--- config.mk ---
export PLATFORM = asap7
export DESIGN_NAME = oled_spi_rx
export DESIGN_NICKNAME = d
export VERILOG_FILES = /design/src/rtl/oled_spi_rx.sv
export SDC_FILE = /design/constraint.sdc
export NUM_CORES = 1
export LEC_CHECK = 0
export BUFFER_PORTS_ARGS = -buffer_cell BUFx4_ASAP7_75t_R
export CORE_UTILIZATION = 30
export CORNER = BC
export DETAILED_ROUTE_END_ITERATION = 7
export GPL_TIMING_DRIVEN = 0
export PLACE_DENSITY = 0.6
export SLEW_MARGIN = 20
export SYNTH_ARGS = -nofsm -noshare
export SYNTH_HDL_FRONTEND = slang
export SYNTH_SLANG_ARGS = --single-unit
--- constraint.sdc ---
# times in ps, capacitances in fF
create_clock -name CLK -period 280 [get_ports CLK]
set_input_delay 56 -clock CLK [delete_from_list [all_inputs] [get_ports CLK]]
set_output_delay 56 -clock CLK [all_outputs]
set_load 0.5 [all_outputs]
--- src/rtl/oled_spi_rx.sv ---
// SSD1306-style SPI responder: oversamples the 4-wire display link, assembles
// MSB-first bytes tagged command/data, decodes the controller command set and
// turns data bytes into framebuffer writes with column auto-increment.
module oled_spi_rx #(
    parameter int COL_BITS  = 7,
    parameter int PAGE_BITS = 2
) (
    input  logic                          CLK,
    input  logic                          RST_N,
    input  logic                          CS,
    input  logic                          SCLK,
    input  logic                          SDIN,
    input  logic                          DC,
    input  logic                          RES,
    output logic [7:0]                    RX_BYTE,
    output logic                          RX_DC,
    output logic                          RX_VALID,
    output logic                          FB_WE,
    output logic [PAGE_BITS+COL_BITS-1:0] FB_ADDR,
    output logic [7:0]                    FB_WDATA,
    output logic                          DISP_ON,
    output logic [7:0]                    CONTRAST,
    output logic                          FRAME_ERR
);

    typedef enum logic [1:0] {
        ST_CMD,
        ST_ARG1,
        ST_ARG2
    } dec_state_t;

    localparam logic [COL_BITS-1:0] COL_ONE = {{(COL_BITS-1){1'b0}}, 1'b1};

    logic [2:0] cs_sync;
    logic [2:0] sclk_sync;
    logic [1:0] sdin_sync;
    logic [1:0] dc_sync;
    logic [1:0] res_sync;

    logic [2:0] bit_cnt;
    logic [6:0] shift;

    logic sclk_rise;
    logic cs_rise;
    logic res_low;
    logic edge_ok;
    logic byte_done;
    logic byte_dc;
    logic [7:0] new_byte;

    dec_state_t              state, state_next;
    logic [PAGE_BITS-1:0]    page, page_next;
    logic [COL_BITS-1:0]     column, column_next;
    logic [7:0]              opcode, opcode_next;
    logic                    disp_next;
    logic [7:0]              contrast_next;
    logic                    fb_we_next;

    // Bring the asynchronous link lines into the CLK domain; the idle-high
    // lines reset high so that releasing reset never looks like an edge.
    always_ff @(posedge CLK or negedge RST_N) begin
        if (!RST_N) begin
            cs_sync   <= 3'b111;
            sclk_sync <= 3'b111;
            sdin_sync <= 2'b00;
            dc_sync   <= 2'b00;
            res_sync  <= 2'b11;
        end else begin
            cs_sync   <= {cs_sync[1:0], CS};
            sclk_sync <= {sclk_sync[1:0], SCLK};
            sdin_sync <= {sdin_sync[0], SDIN};
            dc_sync   <= {dc_sync[0], DC};
            res_sync  <= {res_sync[0], RES};
        end
    end

    assign sclk_rise = sclk_sync[1] & ~sclk_sync[2];
    assign cs_rise   = cs_sync[1] & ~cs_sync[2];
    assign res_low   = ~res_sync[1];
    // An SCLK edge arriving together with the CS rise still counts, so a byte
    // finishing exactly as CS deasserts is delivered rather than flagged.
    assign edge_ok   = sclk_rise & (~cs_sync[1] | cs_rise);
    assign byte_done = edge_ok & (bit_cnt == 3'd7);
    assign byte_dc   = dc_sync[1];
    assign new_byte  = {shift, sdin_sync[1]};

    // Shift register, bit counter, received-byte outputs and framing error.
    always_ff @(posedge CLK or negedge RST_N) begin
        if (!RST_N) begin
            bit_cnt   <= 3'd0;
            shift     <= 7'd0;
            RX_BYTE   <= 8'd0;
            RX_DC     <= 1'b0;
            RX_VALID  <= 1'b0;
            FRAME_ERR <= 1'b0;
        end else if (res_low) begin
            bit_cnt   <= 3'd0;
            shift     <= 7'd0;
            RX_BYTE   <= 8'd0;
            RX_DC     <= 1'b0;
            RX_VALID  <= 1'b0;
            FRAME_ERR <= 1'b0;
        end else begin
            RX_VALID  <= byte_done;
            FRAME_ERR <= cs_rise & (bit_cnt != 3'd0) & ~byte_done;
            if (byte_done) begin
                RX_BYTE <= new_byte;
                RX_DC   <= byte_dc;
                bit_cnt <= 3'd0;
                shift   <= 7'd0;
            end else if (cs_sync[1]) begin
                bit_cnt <= 3'd0;
                shift   <= 7'd0;
            end else if (edge_ok) begin
                shift   <= {shift[5:0], sdin_sync[1]};
                bit_cnt <= bit_cnt + 3'd1;
            end
        end
    end

    // Decoder state register; display reset returns it to command state.
    always_ff @(posedge CLK or negedge RST_N) begin
        if (!RST_N) begin
            state <= ST_CMD;
        end else if (res_low) begin
            state <= ST_CMD;
        end else begin
            state <= state_next;
        end
    end

    // Decode each completed byte into next-state and register updates.
    always_comb begin
        state_next    = state;
        page_next     = page;
        column_next   = column;
        opcode_next   = opcode;
        disp_next     = DISP_ON;
        contrast_next = CONTRAST;
        fb_we_next    = 1'b0;
        if (byte_done) begin
            if (byte_dc) begin
                fb_we_next  = 1'b1;
                column_next = column + COL_ONE;
            end else begin
                case (state)
                    ST_CMD: begin
                        if (new_byte == 8'hAE) begin
                            disp_next = 1'b0;
                        end else if (new_byte == 8'hAF) begin
                            disp_next = 1'b1;
                        end else if (new_byte[7:4] == 4'h0) begin
                            column_next[3:0] = new_byte[3:0];
                        end else if (new_byte[7:4] == 4'h1) begin
                            column_next[COL_BITS-1:4] = new_byte[COL_BITS-5:0];
                        end else if (new_byte[7:3] == 5'b10110) begin
                            page_next = new_byte[PAGE_BITS-1:0];
                        end else if (new_byte == 8'h81 || new_byte == 8'h8D ||
                                     new_byte == 8'hD5 || new_byte == 8'hA8 ||
                                     new_byte == 8'hD3 || new_byte == 8'hDA ||
                                     new_byte == 8'hD9 || new_byte == 8'hDB ||
                                     new_byte == 8'h20 || new_byte == 8'h21 ||
                                     new_byte == 8'h22) begin
                            state_next  = ST_ARG1;
                            opcode_next = new_byte;
                        end
                    end
                    ST_ARG1: begin
                        if (opcode == 8'h81) begin
                            contrast_next = new_byte;
                        end else if (opcode == 8'h21) begin
                            column_next = new_byte[COL_BITS-1:0];
                        end else if (opcode == 8'h22) begin
                            page_next = new_byte[PAGE_BITS-1:0];
                        end
                        if (opcode == 8'h21 || opcode == 8'h22) begin
                            state_next = ST_ARG2;
                        end else begin
                            state_next = ST_CMD;
                        end
                    end
                    default: begin
                        state_next = ST_CMD;
                    end
                endcase
            end
        end
    end

    // Display state registers and the framebuffer write port.
    always_ff @(posedge CLK or negedge RST_N) begin
        if (!RST_N) begin
            page     <= '0;
            column   <= '0;
            opcode   <= 8'd0;
            DISP_ON  <= 1'b0;
            CONTRAST <= 8'h7F;
            FB_WE    <= 1'b0;
            FB_ADDR  <= '0;
            FB_WDATA <= 8'd0;
        end else if (res_low) begin
            page     <= '0;
            column   <= '0;
            opcode   <= 8'd0;
            DISP_ON  <= 1'b0;
            CONTRAST <= 8'h7F;
            FB_WE    <= 1'b0;
            FB_ADDR  <= '0;
            FB_WDATA <= 8'd0;
        end else begin
            page     <= page_next;
            column   <= column_next;
            opcode   <= opcode_next;
            DISP_ON  <= disp_next;
            CONTRAST <= contrast_next;
            FB_WE    <= fb_we_next;
            if (fb_we_next) begin
                FB_ADDR  <= {page, column};
                FB_WDATA <= new_byte;
            end
        end
    end

endmodule

After elaboration in Yosys (flattened, before gate mapping)
Cells that the tools add are included.

operators by class
  add/sub/neg operators = 2
  equality and inequality tests = 53
  multiplexer cells = 76
  bitwise gates (word level) = 11
  reduce and logical (&&, ||, !) cells = 21

operators with widths
  operator               count
  $mux W8                19
  $eq A8 B8 Y1 const B   11
  $mux W7                11
  $mux W2                21
  $eq A8 B6 Y1 const B   5
  $ne A3 B3 Y1 const B   10
  $ne A4 B4 Y1 const B   7
  $mux W3                6
  $mux W9                2
  $reduce_and A8 Y1      2
  $pmux W7 S2            1
  $mux W1                13
  $ne A2 B1 Y1 const B   6
  $ne A2 B2 Y1 const B   6
  $logic_or A1 B1 Y1     11
  $reduce_and A11 Y1     1
  $reduce_and A9 Y1      1
  $ne A4 B2 Y1 const B   2
  $pmux W2 S2            2
  $reduce_and A4 Y1      2
  $add A7 B1 Y7 const B  1
  $reduce_and A7 Y1      1
  $and A1 B1 Y1          6
  $ne A3 B1 Y1 const B   2
  11 further kinds       14

storage, ports and cells
  register bits = 79
  output and inout port bits = 38

Depth between registers and ports, before layout
Gate-level depths: netlist of run 1.

  depth after elaboration = 21
  depth in mapped cells = 8

Least setup slack after synthesis of run 1
No wires, ideal clock.

  path type = reg2reg
  from = reg bit_cnt[0]
  to = reg CONTRAST[4]
  arrival = 215.9 ps
  slack = 49.5 ps
  stages on the path, launching flop included = 9
  clock period less this slack = 230.5 ps
  cells stage by stage = DFFASRHQNx1 > OR3x1 > OR4x1 > BUFx6f > OR4x1 > AND2x4 > BUFx12f > NAND2x1 > OA21x2

on the way
  longest elaborated chain between the ends = 4

RTL lines
  what                                line  RTL
  start: declaration                  40    logic [2:0] bit_cnt;
  start signal: assignment            116   bit_cnt <= bit_cnt + 3'd1;
  $eq A3 B3 Y1                        83    assign byte_done = edge_ok & (bit_cnt == 3'd7);
  $and A1 B1 Y1                       83
  $ne A2 B1 Y1 (no source line)       --
  $reduce_and A4 Y1 (no source line)  --
  end signal: assignment              215   CONTRAST <= contrast_next;
  end: declaration                    22    output logic [7:0] CONTRAST,

Every way passes these cells.
A chain may end at the register's enable or synchronous reset.

Final worst setup path of run 1
Ends and elaborated chain as after synthesis.

==> results.toml, run 1 <==
[floorplan]
initial_core_util_pct = 30.7
rows = 51
die_x_um = 16.0
coreArea_um2 = 193
io_pins = 45
chipHeight_um = 16.0
dieArea_um2 = 257

[clocking]
htree_num_levels = 3
cts_buffer_depth = 2
clock_latency_ps = 49
cts_setup_buffers = 0
numCtsBuffers = 9
cts_tree = "done"
cts_sinks = 79
root_buffer = "BUFx4"
cts_hold_buf = 0
cts.clk_slew.worst_paths_ps = 20
post_cts_resize_count = 0

[yosys]
postSynthCellCount = 401
ys_types = 32
synthXorXnorAreaFrac_pct = 0.271
synthArstFlopShare_pct = 100
synth_compound_area_share_pct = 18.1
synth-simple-area-share_pct = 21.4
synth-seq-cells = 79
synth_ff_type = "DFFASRHQNx1"
synth_comb_area_leader = "simple AND/OR/NAND/NOR gates"
ys_warn_count = 1
synth_fa_ha_area_share_pct = 0.222
avgSynthCellArea_um2 = 0.147
seq_area_frac_synth_pct = 50.7
syn_area_um2 = 59.1

[timing]
rsz0062_at_grt = "no"
worstMarginPinSlew_ps = 166
slew_headroom_pct = 48.0
period_share_pct = 89.5
timing.fmax_mhz = 3990
setup_tns_ps = 0
drv_slew = 0
finalHoldViolations = 0
setup_violations = 0
finClkSkew_ps = 3.32
min_period_ps = 251

[setup_path]
crit_end = "CONTRAST[4]"
start_kind = "register"
crit_family = "simple AND/OR/NAND/NOR gates"
worstPathRequired_ps = 315
end_kind = "register"
worst-setup-path-type = "reg2reg"
r2r_cells = 8
critical-path-slowest-cell = "DFFASRHQNx1"
r2r_setup_slack_ps = 29
crit_path_max_incr_delay_ps = 58
cp_cell_sequence = "OR3x1 > OR4x1 > BUFx6f > OR4x1 > AND2x4 > BUFx12f > NAND2x1 > OA21x2"
crit_top_cell = "OR4x1"
cp.buffers_inverters = 2
r2r_start = "bit_cnt[0]"
startpoint = "bit_cnt[0]"
r2r-end = "CONTRAST[4]"
cp_max_fo = 10
path_depth = 8
worstPathArrival_ps = 286

[detailed_routing]
final_antenna_net_count = 0
wire_per_inst_um = 1.90
dr.first_iter.drc_count = 129
wl_um = 1220
firstDrtPassIters = 4
vias = 4136
drc = 0
viasPerCell = 6.45

[power_and_ir_drop]
power_mw = 0.682
p_per_area_nw_per_um2 = 9500
peakVddDrop_mv = 2.50
p_leak_nw = 34.4

[worst_hold_path]
hp-class = "in2reg"

[place]
dp_hpwl_um = 854
placedCellCount = 625
place_congestion = 0.532
portBuffers = 44

[finish]
layout-drive-gt1-share_pct = 25.8
finalNetCount = 541
diodes = 0
final_cells = 641
syn_to_final_growth_pct = 21.5
final_cell_mix = "79 x DFFASRHQNx1, 79 x TIEHIx1, 74 x INVx1, 53 x BUFx4, 38 x NAND2x1"

[global_route]
track_usage_pct = 5.85
grt_start_max_net_pins = 80
overflow = 0
grt_first_pass_wirelength_um = 1930
grt_pass1_vias = 3835

[run]
max_cap_violations = 0

[run_status]
outcome = "finished, final reports clean"
-- report_power, final --
group	total (mW)	internal (mW)	switching, mW
combinational	0.0957	0.0365	0.0592
sequential	0.289	0.278	0.0114
clock	0.297	0.137	0.160
-- worst reg2reg max path, delay by kind of cell (launching register included) --
kind            cells  stage delay, ps
simple gates        5             127
flops               1              58
buf+inv             2              36
compound gates      1              17
-- stage by stage --
stage                     hold WS (ps)  worst slack, ps  utilization (%)  instance area, um^2
after floorplan                   30.2             49.5                -                 62.5
after global placement            30.9             35.5             36.3                 70.0
after detailed placement          31.3             34.7             36.3                 70.0
after CTS                         6.45             29.5             37.3                 71.8
after global routing              4.46             23.1             37.3                 71.8
final                             8.42             29.3             37.3                 71.8
-- layer usage --
| metal | up-vias | GRT usage [%] | routed length (um) | part of all wire [%] |
|---|---|---|---|---|
| M3 | 225 | 11.7 | 621 | 51 |
| M7 | - | 0 | 0 | 0 |
| M4 | 46 | 1.63 | 79 | 6.5 |
| M1 | 1533 | - | - | - |
| M6 | 0 | 0 | 0 | 0 |
| M2 | 2332 | 13.0 | 474 | 39 |
| M5 | 0 | 2.34 | 41 | 3.4 |
-- state kept, by name, summed over array words and instances (netlist names) --
name / flops
sdin_sync: 2
res_sync: 2
FB_ADDR: 9
column: 7
cs_sync: 3
opcode: 8
FRAME_ERR: 1
FB_WE: 1
RX_VALID: 1
DISP_ON: 1
CONTRAST: 8
FB_WDATA: 8
dc_sync: 2
RX_BYTE: 8
sclk_sync: 3
bit_cnt: 3
RX_DC: 1
shift: 7
state: 2
page: 2
-- logic make-up after synthesis --
group,Yosys count
and+or+nand+nor,131
AOI/OAI and AO/OA,88
xor gates and xnor gates,1
other,1
DFF,79
adders and majority gates,1
buffers and inverters,100
-- synthesized netlist by cell type (10+ instances only) --
library cell / n / area [um^2]
AND2x2: 10 / 0.875
DFFASRHQNx1: 79 / 29.9
AND3x1: 10 / 0.875
OA21x2: 11 / 1.12
OR3x1: 22 / 1.92
AND4x1: 10 / 1.02
AO21x1: 18 / 1.57
OA211x2: 21 / 2.45
NOR2x1: 11 / 0.962
NAND2x1: 38 / 3.32
BUFx2: 19 / 1.39
INVx1: 74 / 3.24
OAI22x1: 17 / 2.48
-- area by class of cell --
cell class	count	area (um^2)
buffer	26	2.23
clock buffer	11	1.39
clock inverter	5	0.452
fill	931	121
inverter	74	3.24
multi-input combinational	221	23.6
sequential	79	29.9
tap	102	2.97
tie	79	3.46
timing repair buffer	44	4.49
-- worst min-delay path by stage --
stage	startpoint	to	slack, ps	cells past startpoint
detailed placement	cs_sync[0]	cs_sync[1]	31	1
floorplan	RST_N	CONTRAST[0]	30	0
CTS	SCLK	sclk_sync[0]	6	1
global route	CS	cs_sync[0]	4	1
finish	SCLK	sclk_sync[0]	8	1
global placement	sclk_sync[0]	sclk_sync[1]	31	1
Note: power is estimated with default switching activity, not from simulation.
==> run 2, diff against run 1 <==
RECOVER_POWER = 25   (was not set)
==> run 2 against run 1 <==
  * First-iteration DRC count did not move
  * Flip-flop and latch count did not move
  * Die area did not move
  * Global-route usage did not move
  * Critical path type unchanged
  * Largest power group unchanged
  * Highest routed layer unchanged
==> results.toml, run 2 (synthesis results as in run 1) <==
[clocking]
cts_sinks = 79
htree_num_levels = 3
cts_buffer_depth = 2
cts_setup_buffers = 0
numCtsBuffers = 9
cts_hold_buf = 0
cts.clk_slew.worst_paths_ps = 20
root_buffer = "BUFx4"
clock_latency_ps = 49
cts_tree = "done"
post_cts_resize_count = 0

[setup_path]
worst-setup-path-type = "reg2reg"
worstPathArrival_ps = 286
start_kind = "register"
cp_cell_sequence = "OR3x1 > OR4x1 > BUFx6f > OR4x1 > AND2x4 > BUFx12f > NAND2x1 > OA21x2"
worstPathRequired_ps = 315
crit_top_cell = "OR4x1"
end_kind = "register"
crit_path_max_incr_delay_ps = 58
critical-path-slowest-cell = "DFFASRHQNx1"
crit_family = "simple AND/OR/NAND/NOR gates"
cp_max_fo = 10
cp.buffers_inverters = 2

[power_and_ir_drop]
p_per_area_nw_per_um2 = 9500
power_mw = 0.682
peakVddDrop_mv = 2.50
p_leak_nw = 34.4

[timing]
min_period_ps = 251
worstMarginPinSlew_ps = 285
finClkSkew_ps = 3.32
setup_tns_ps = 0
timing.fmax_mhz = 3990
finalHoldViolations = 0
fin_ws_ps = 29.3
period_share_pct = 89.5
drv_slew = 0
setup_violations = 0
rsz0062_at_grt = "no"
slew_headroom_pct = 10.9

[floorplan]
dieArea_um2 = 257
io_pins = 45
chipHeight_um = 16.0
coreArea_um2 = 193
initial_core_util_pct = 30.7
die_x_um = 16.0
rows = 51

[detailed_routing]
wl_um = 1220
firstDrtPassIters = 4
vias = 4136
viasPerCell = 6.45
dr.first_iter.drc_count = 129
drc = 0
wire_per_inst_um = 1.90
final_antenna_net_count = 0

[worst_hold_path]
hp-class = "in2reg"

[finish]
n_fill_cell = 932
final_cells = 641
largest_reg_flops = 9
final_area_um2 = 71.8
syn_to_final_growth_pct = 21.5
final_cell_mix = "79 x DFFASRHQNx1, 79 x TIEHIx1, 74 x INVx1, 52 x BUFx4, 38 x NAND2x1"
finalNetCount = 541
layout-drive-gt1-share_pct = 25.8
seq_area_um2 = 29.9
diodes = 0
regMostFlops = "FB_ADDR"
multi_input_area_um2 = 23.6

[place]
dpl_cell_area_um2 = 70.0
place_congestion = 0.532
placedCellCount = 625
dp_slack_ps = 34.7
portBuffers = 44
dp_hpwl_um = 854

[global_route]
grt_start_max_net_pins = 80
grt_pass1_vias = 3835
overflow = 0
track_usage_pct = 5.85
grt_first_pass_wirelength_um = 1930

[run]
max_cap_violations = 0

[run_status]
outcome = "finished, final reports clean"
[run 2: changes by cell type in the layout (fill, tap and decap cells not counted)]
| cell | change |
|---|---|
| BUFx2 | +1 |
| BUFx4 | -1 |
[run 2: worst reg2reg max path, stage delays in order, from the launching register on]
cell	delay, ps
DFFASRHQNx1	58
OR3x1	31
OR4x1	33
BUFx6f	19
OR4x1	32
AND2x4	22
BUFx12f	17
NAND2x1	9
OA21x2	17
[run 2: path summary, 6_finish.rpt]
| kind | from | end | slack (ps) | depth (start not counted) |
|---|---|---|---|---|
| worst max register to register | bit_cnt[0] | CONTRAST[4] | 29 | 8 |
| max in group asynchronous | RST_N | CONTRAST[3] | 110 | 1 |
| worst min register to register | sclk_sync[0] | sclk_sync[1] | 30 | 1 |
| min in group asynchronous | RST_N | RX_DC | 64 | 1 |
| worst min-delay path | SCLK | sclk_sync[0] | 8 | 1 |
| worst max-delay path | bit_cnt[0] | CONTRAST[4] | 29 | 8 |
[run 2: power breakdown]
part           internal (mW)  switching, mW  total [mW]
Clock                  0.137          0.160       0.297
Sequential             0.278         0.0114       0.289
Combinational         0.0363         0.0592      0.0955
[run 2: layout make-up]
| cell class | instances | area share (%) |
|---|---|---|
| flip-flops and latches | 79 | 41.7 |
| tie cells | 79 | 4.82 |
| repair buffers | 44 | 6.22 |
| clock inverters | 5 | 0.630 |
| plain buffers | 26 | 3.11 |
| well taps | 102 | 4.14 |
| multi-input cells | 221 | 32.9 |
| inverters | 74 | 4.51 |
| clock buffers | 11 | 1.93 |
[run 2: stage by stage]
stage / utilization, % / hold WS [ps]
after CTS: 37.3 / 6.45
final: 37.3 / 8.42
after global placement: 36.3 / 30.9
after floorplan: - / 30.2
after detailed placement: 36.3 / 31.3
after global routing: 37.3 / 4.46
[run 2: routing by layer]
layer	track usage, %	vias to the layer above	wire length [um]
M7	0	-	0
M6	0	0	0
M5	2.34	0	41
M4	1.63	46	79
M3	11.7	225	621
M2	13.0	2332	475
M1	-	1533	-
==> run 3, diff against run 2 <==
ABC_AREA = 1   (was not set)
==> run 3 against run 2 <==
  * Global-route usage decreased by 0.17 points
  * Largest power group is now registers
  * Worst setup slack better by 18 ps
  * Register-to-register slack improved by 18 ps
  * Combinational power is 41% higher
  * Synthesized cell count increased by 3.7%
  * Largest cell class unchanged
  * First-iteration DRC count down 35%
==> results.toml, run 3 <==
[floorplan]
chipHeight_um = 16.2
dieArea_um2 = 262
rows = 52
io_pins = 45
die_x_um = 16.2
coreArea_um2 = 198
initial_core_util_pct = 30.5

[place]
portBuffers = 44
placedCellCount = 642
dp_hpwl_um = 875
place_congestion = 0.556
dpl_cell_area_um2 = 71.2
dp_slack_ps = 54.1

[clocking]
post_cts_resize_count = 0
cts_setup_buffers = 0
htree_num_levels = 3
clock_latency_ps = 49
numCtsBuffers = 9
root_buffer = "BUFx4"
cts.clk_slew.worst_paths_ps = 21
cts_sinks = 79
cts_tree = "done"
cts_buffer_depth = 2
cts_hold_buf = 0

[timing]
finalHoldViolations = 0
setup_tns_ps = 0
fin_ws_ps = 47.6
finClkSkew_ps = 4.10
min_period_ps = 232
whs_ps = 7.80
drv_slew = 0
timing.fmax_mhz = 4300
slew_headroom_pct = 8.82
period_share_pct = 83.0
worstMarginPinSlew_ps = 292
rsz0062_at_grt = "no"
setup_violations = 0

[detailed_routing]
viasPerCell = 6.08
vias = 4000
drc = 0
firstDrtPassIters = 4
final_antenna_net_count = 0
dr.first_iter.drc_count = 84
top_layer = "M5"
wl_m3_um = 607
wl_um = 1180
wl_m2_um = 456
wire_per_inst_um = 1.79
dr_wl_m4_um = 77

[yosys]
postSynthCellCount = 416
ys_types = 32
synthTopCellsByArea = "DFFASRHQNx1 50%, OAI21x1 7.0%, INVx1 5.9%"
avgSynthCellArea_um2 = 0.145
netlist.area_leader.share_pct = 49.7
synthTopCellsByCount = "81 x INVx1, 79 x DFFASRHQNx1, 40 x NAND2x1"
synth_ff_type = "DFFASRHQNx1"
synthArstFlopShare_pct = 100
synthMostInstantiatedCell = "INVx1"
synth_top_area_cell = "DFFASRHQNx1"
synth-seq-cells = 79
syn_area_um2 = 60.3
seq_area_frac_synth_pct = 49.7
ys_warn_count = 1

[power_and_ir_drop]
p_per_area_nw_per_um2 = 9950
p_leak_nw = 33.7
peakVddDrop_mv = 2.58

[finish]
n_fill_cell = 993
final_area_um2 = 73.1
layout-drive-gt1-share_pct = 21.5
finalNetCount = 556
syn_to_final_growth_pct = 21.3
final_common_cell = "INVx1"
final_cells = 658
largest_reg_flops = 9
final_cell_mix = "81 x INVx1, 79 x DFFASRHQNx1, 79 x TIEHIx1, 52 x BUFx4, 40 x NAND2x1"
diodes = 0
regMostFlops = "FB_ADDR"

[global_route]
overflow = 0
track_usage_pct = 5.68
grt_start_max_net_pins = 80
grt_first_pass_wirelength_um = 1900
grt_pass1_vias = 3803

[worst_hold_path]
holdPathStages = 1
hp-class = "in2reg"
hp-start = "CS"
worstHoldEndpoint = "cs_sync[0]"

[setup_path]
worst-setup-path-type = "reg2reg"
r2r_setup_slack_ps = 48
worstPathRequired_ps = 315
r2r_cells = 8
worstPathArrival_ps = 267
end_kind = "register"
cp_max_fo = 10
r2r-end = "CONTRAST[5]"
r2r_start = "bit_cnt[0]"
start_kind = "register"

[run_status]
outcome = "finished, final reports clean"

[run]
max_cap_violations = 0
-- run 3: layer usage --
layer  vias up  track usage [%]
M3         182             11.7
M5           0             1.78
M6           0                0
M2        2262             12.6
M4          40             1.70
M7           -                0
M1        1516                -
-- run 3: final cells by class --
class | count | area, um^2 | share of cell area (%)
well taps | 104 | 3.03 | 4.15
multi-input cells | 228 | 24.5 | 33.5
repair buffers | 44 | 4.46 | 6.10
flip-flops and latches | 79 | 29.9 | 41.0
inverters | 94 | 4.40 | 6.02
clock buffers | 10 | 1.09 | 1.50
plain buffers | 14 | 1.39 | 1.90
tie cells | 79 | 3.46 | 4.73
clock inverters | 6 | 0.831 | 1.14
-- run 3: worst max-delay path, cell delays in order (launching register included) --
cell and delay, ps:
DFFASRHQNx1 57, NOR2x2 18, NAND3x2 13, OAI21x1 25
NAND2x2 16, AOI21x1 37, BUFx6f 27, OAI21x1 11
OAI21x1 6
-- run 3: cells by family after synthesis --
| kind of cell | synth area share (%) |
|---|---|
| other | 0.0726 |
| flip-flops | 49.7 |
| AO/OA/AOI/OAI | 19.9 |
| XOR/XNOR | 0.532 |
| AND/OR/NAND/NOR | 20.2 |
| buffers and inverters | 9.61 |
-- run 3: how the worst max path moves through the flow --
| stage | startpoint | end | slack [ps] |
|---|---|---|---|
| after floorplan | bit_cnt[0] | CONTRAST[5] | 73 |
| after global placement | bit_cnt[0] | CONTRAST[5] | 55 |
| after detailed placement | bit_cnt[0] | CONTRAST[6] | 54 |
| after CTS | bit_cnt[0] | CONTRAST[6] | 50 |
| after global routing | bit_cnt[0] | CONTRAST[5] | 39 |
| final | bit_cnt[0] | CONTRAST[5] | 48 |
-- run 3: stage by stage --
step	power, mW	utilization [%]
2_1_floorplan	0.420	-
3_3_place_gp	0.454	36.0
3_5_place_dp	0.456	36.0
4_1_cts	0.733	37.0
5_1_grt	0.756	36.9
6_report	0.727	36.9
-- run 3: where the power goes --
| group | switching (mW) | internal, mW | total (mW) |
|---|---|---|---|
| clock | 0.170 | 0.111 | 0.281 |
| sequential | 0.0195 | 0.292 | 0.311 |
| combinational | 0.0845 | 0.0508 | 0.135 |
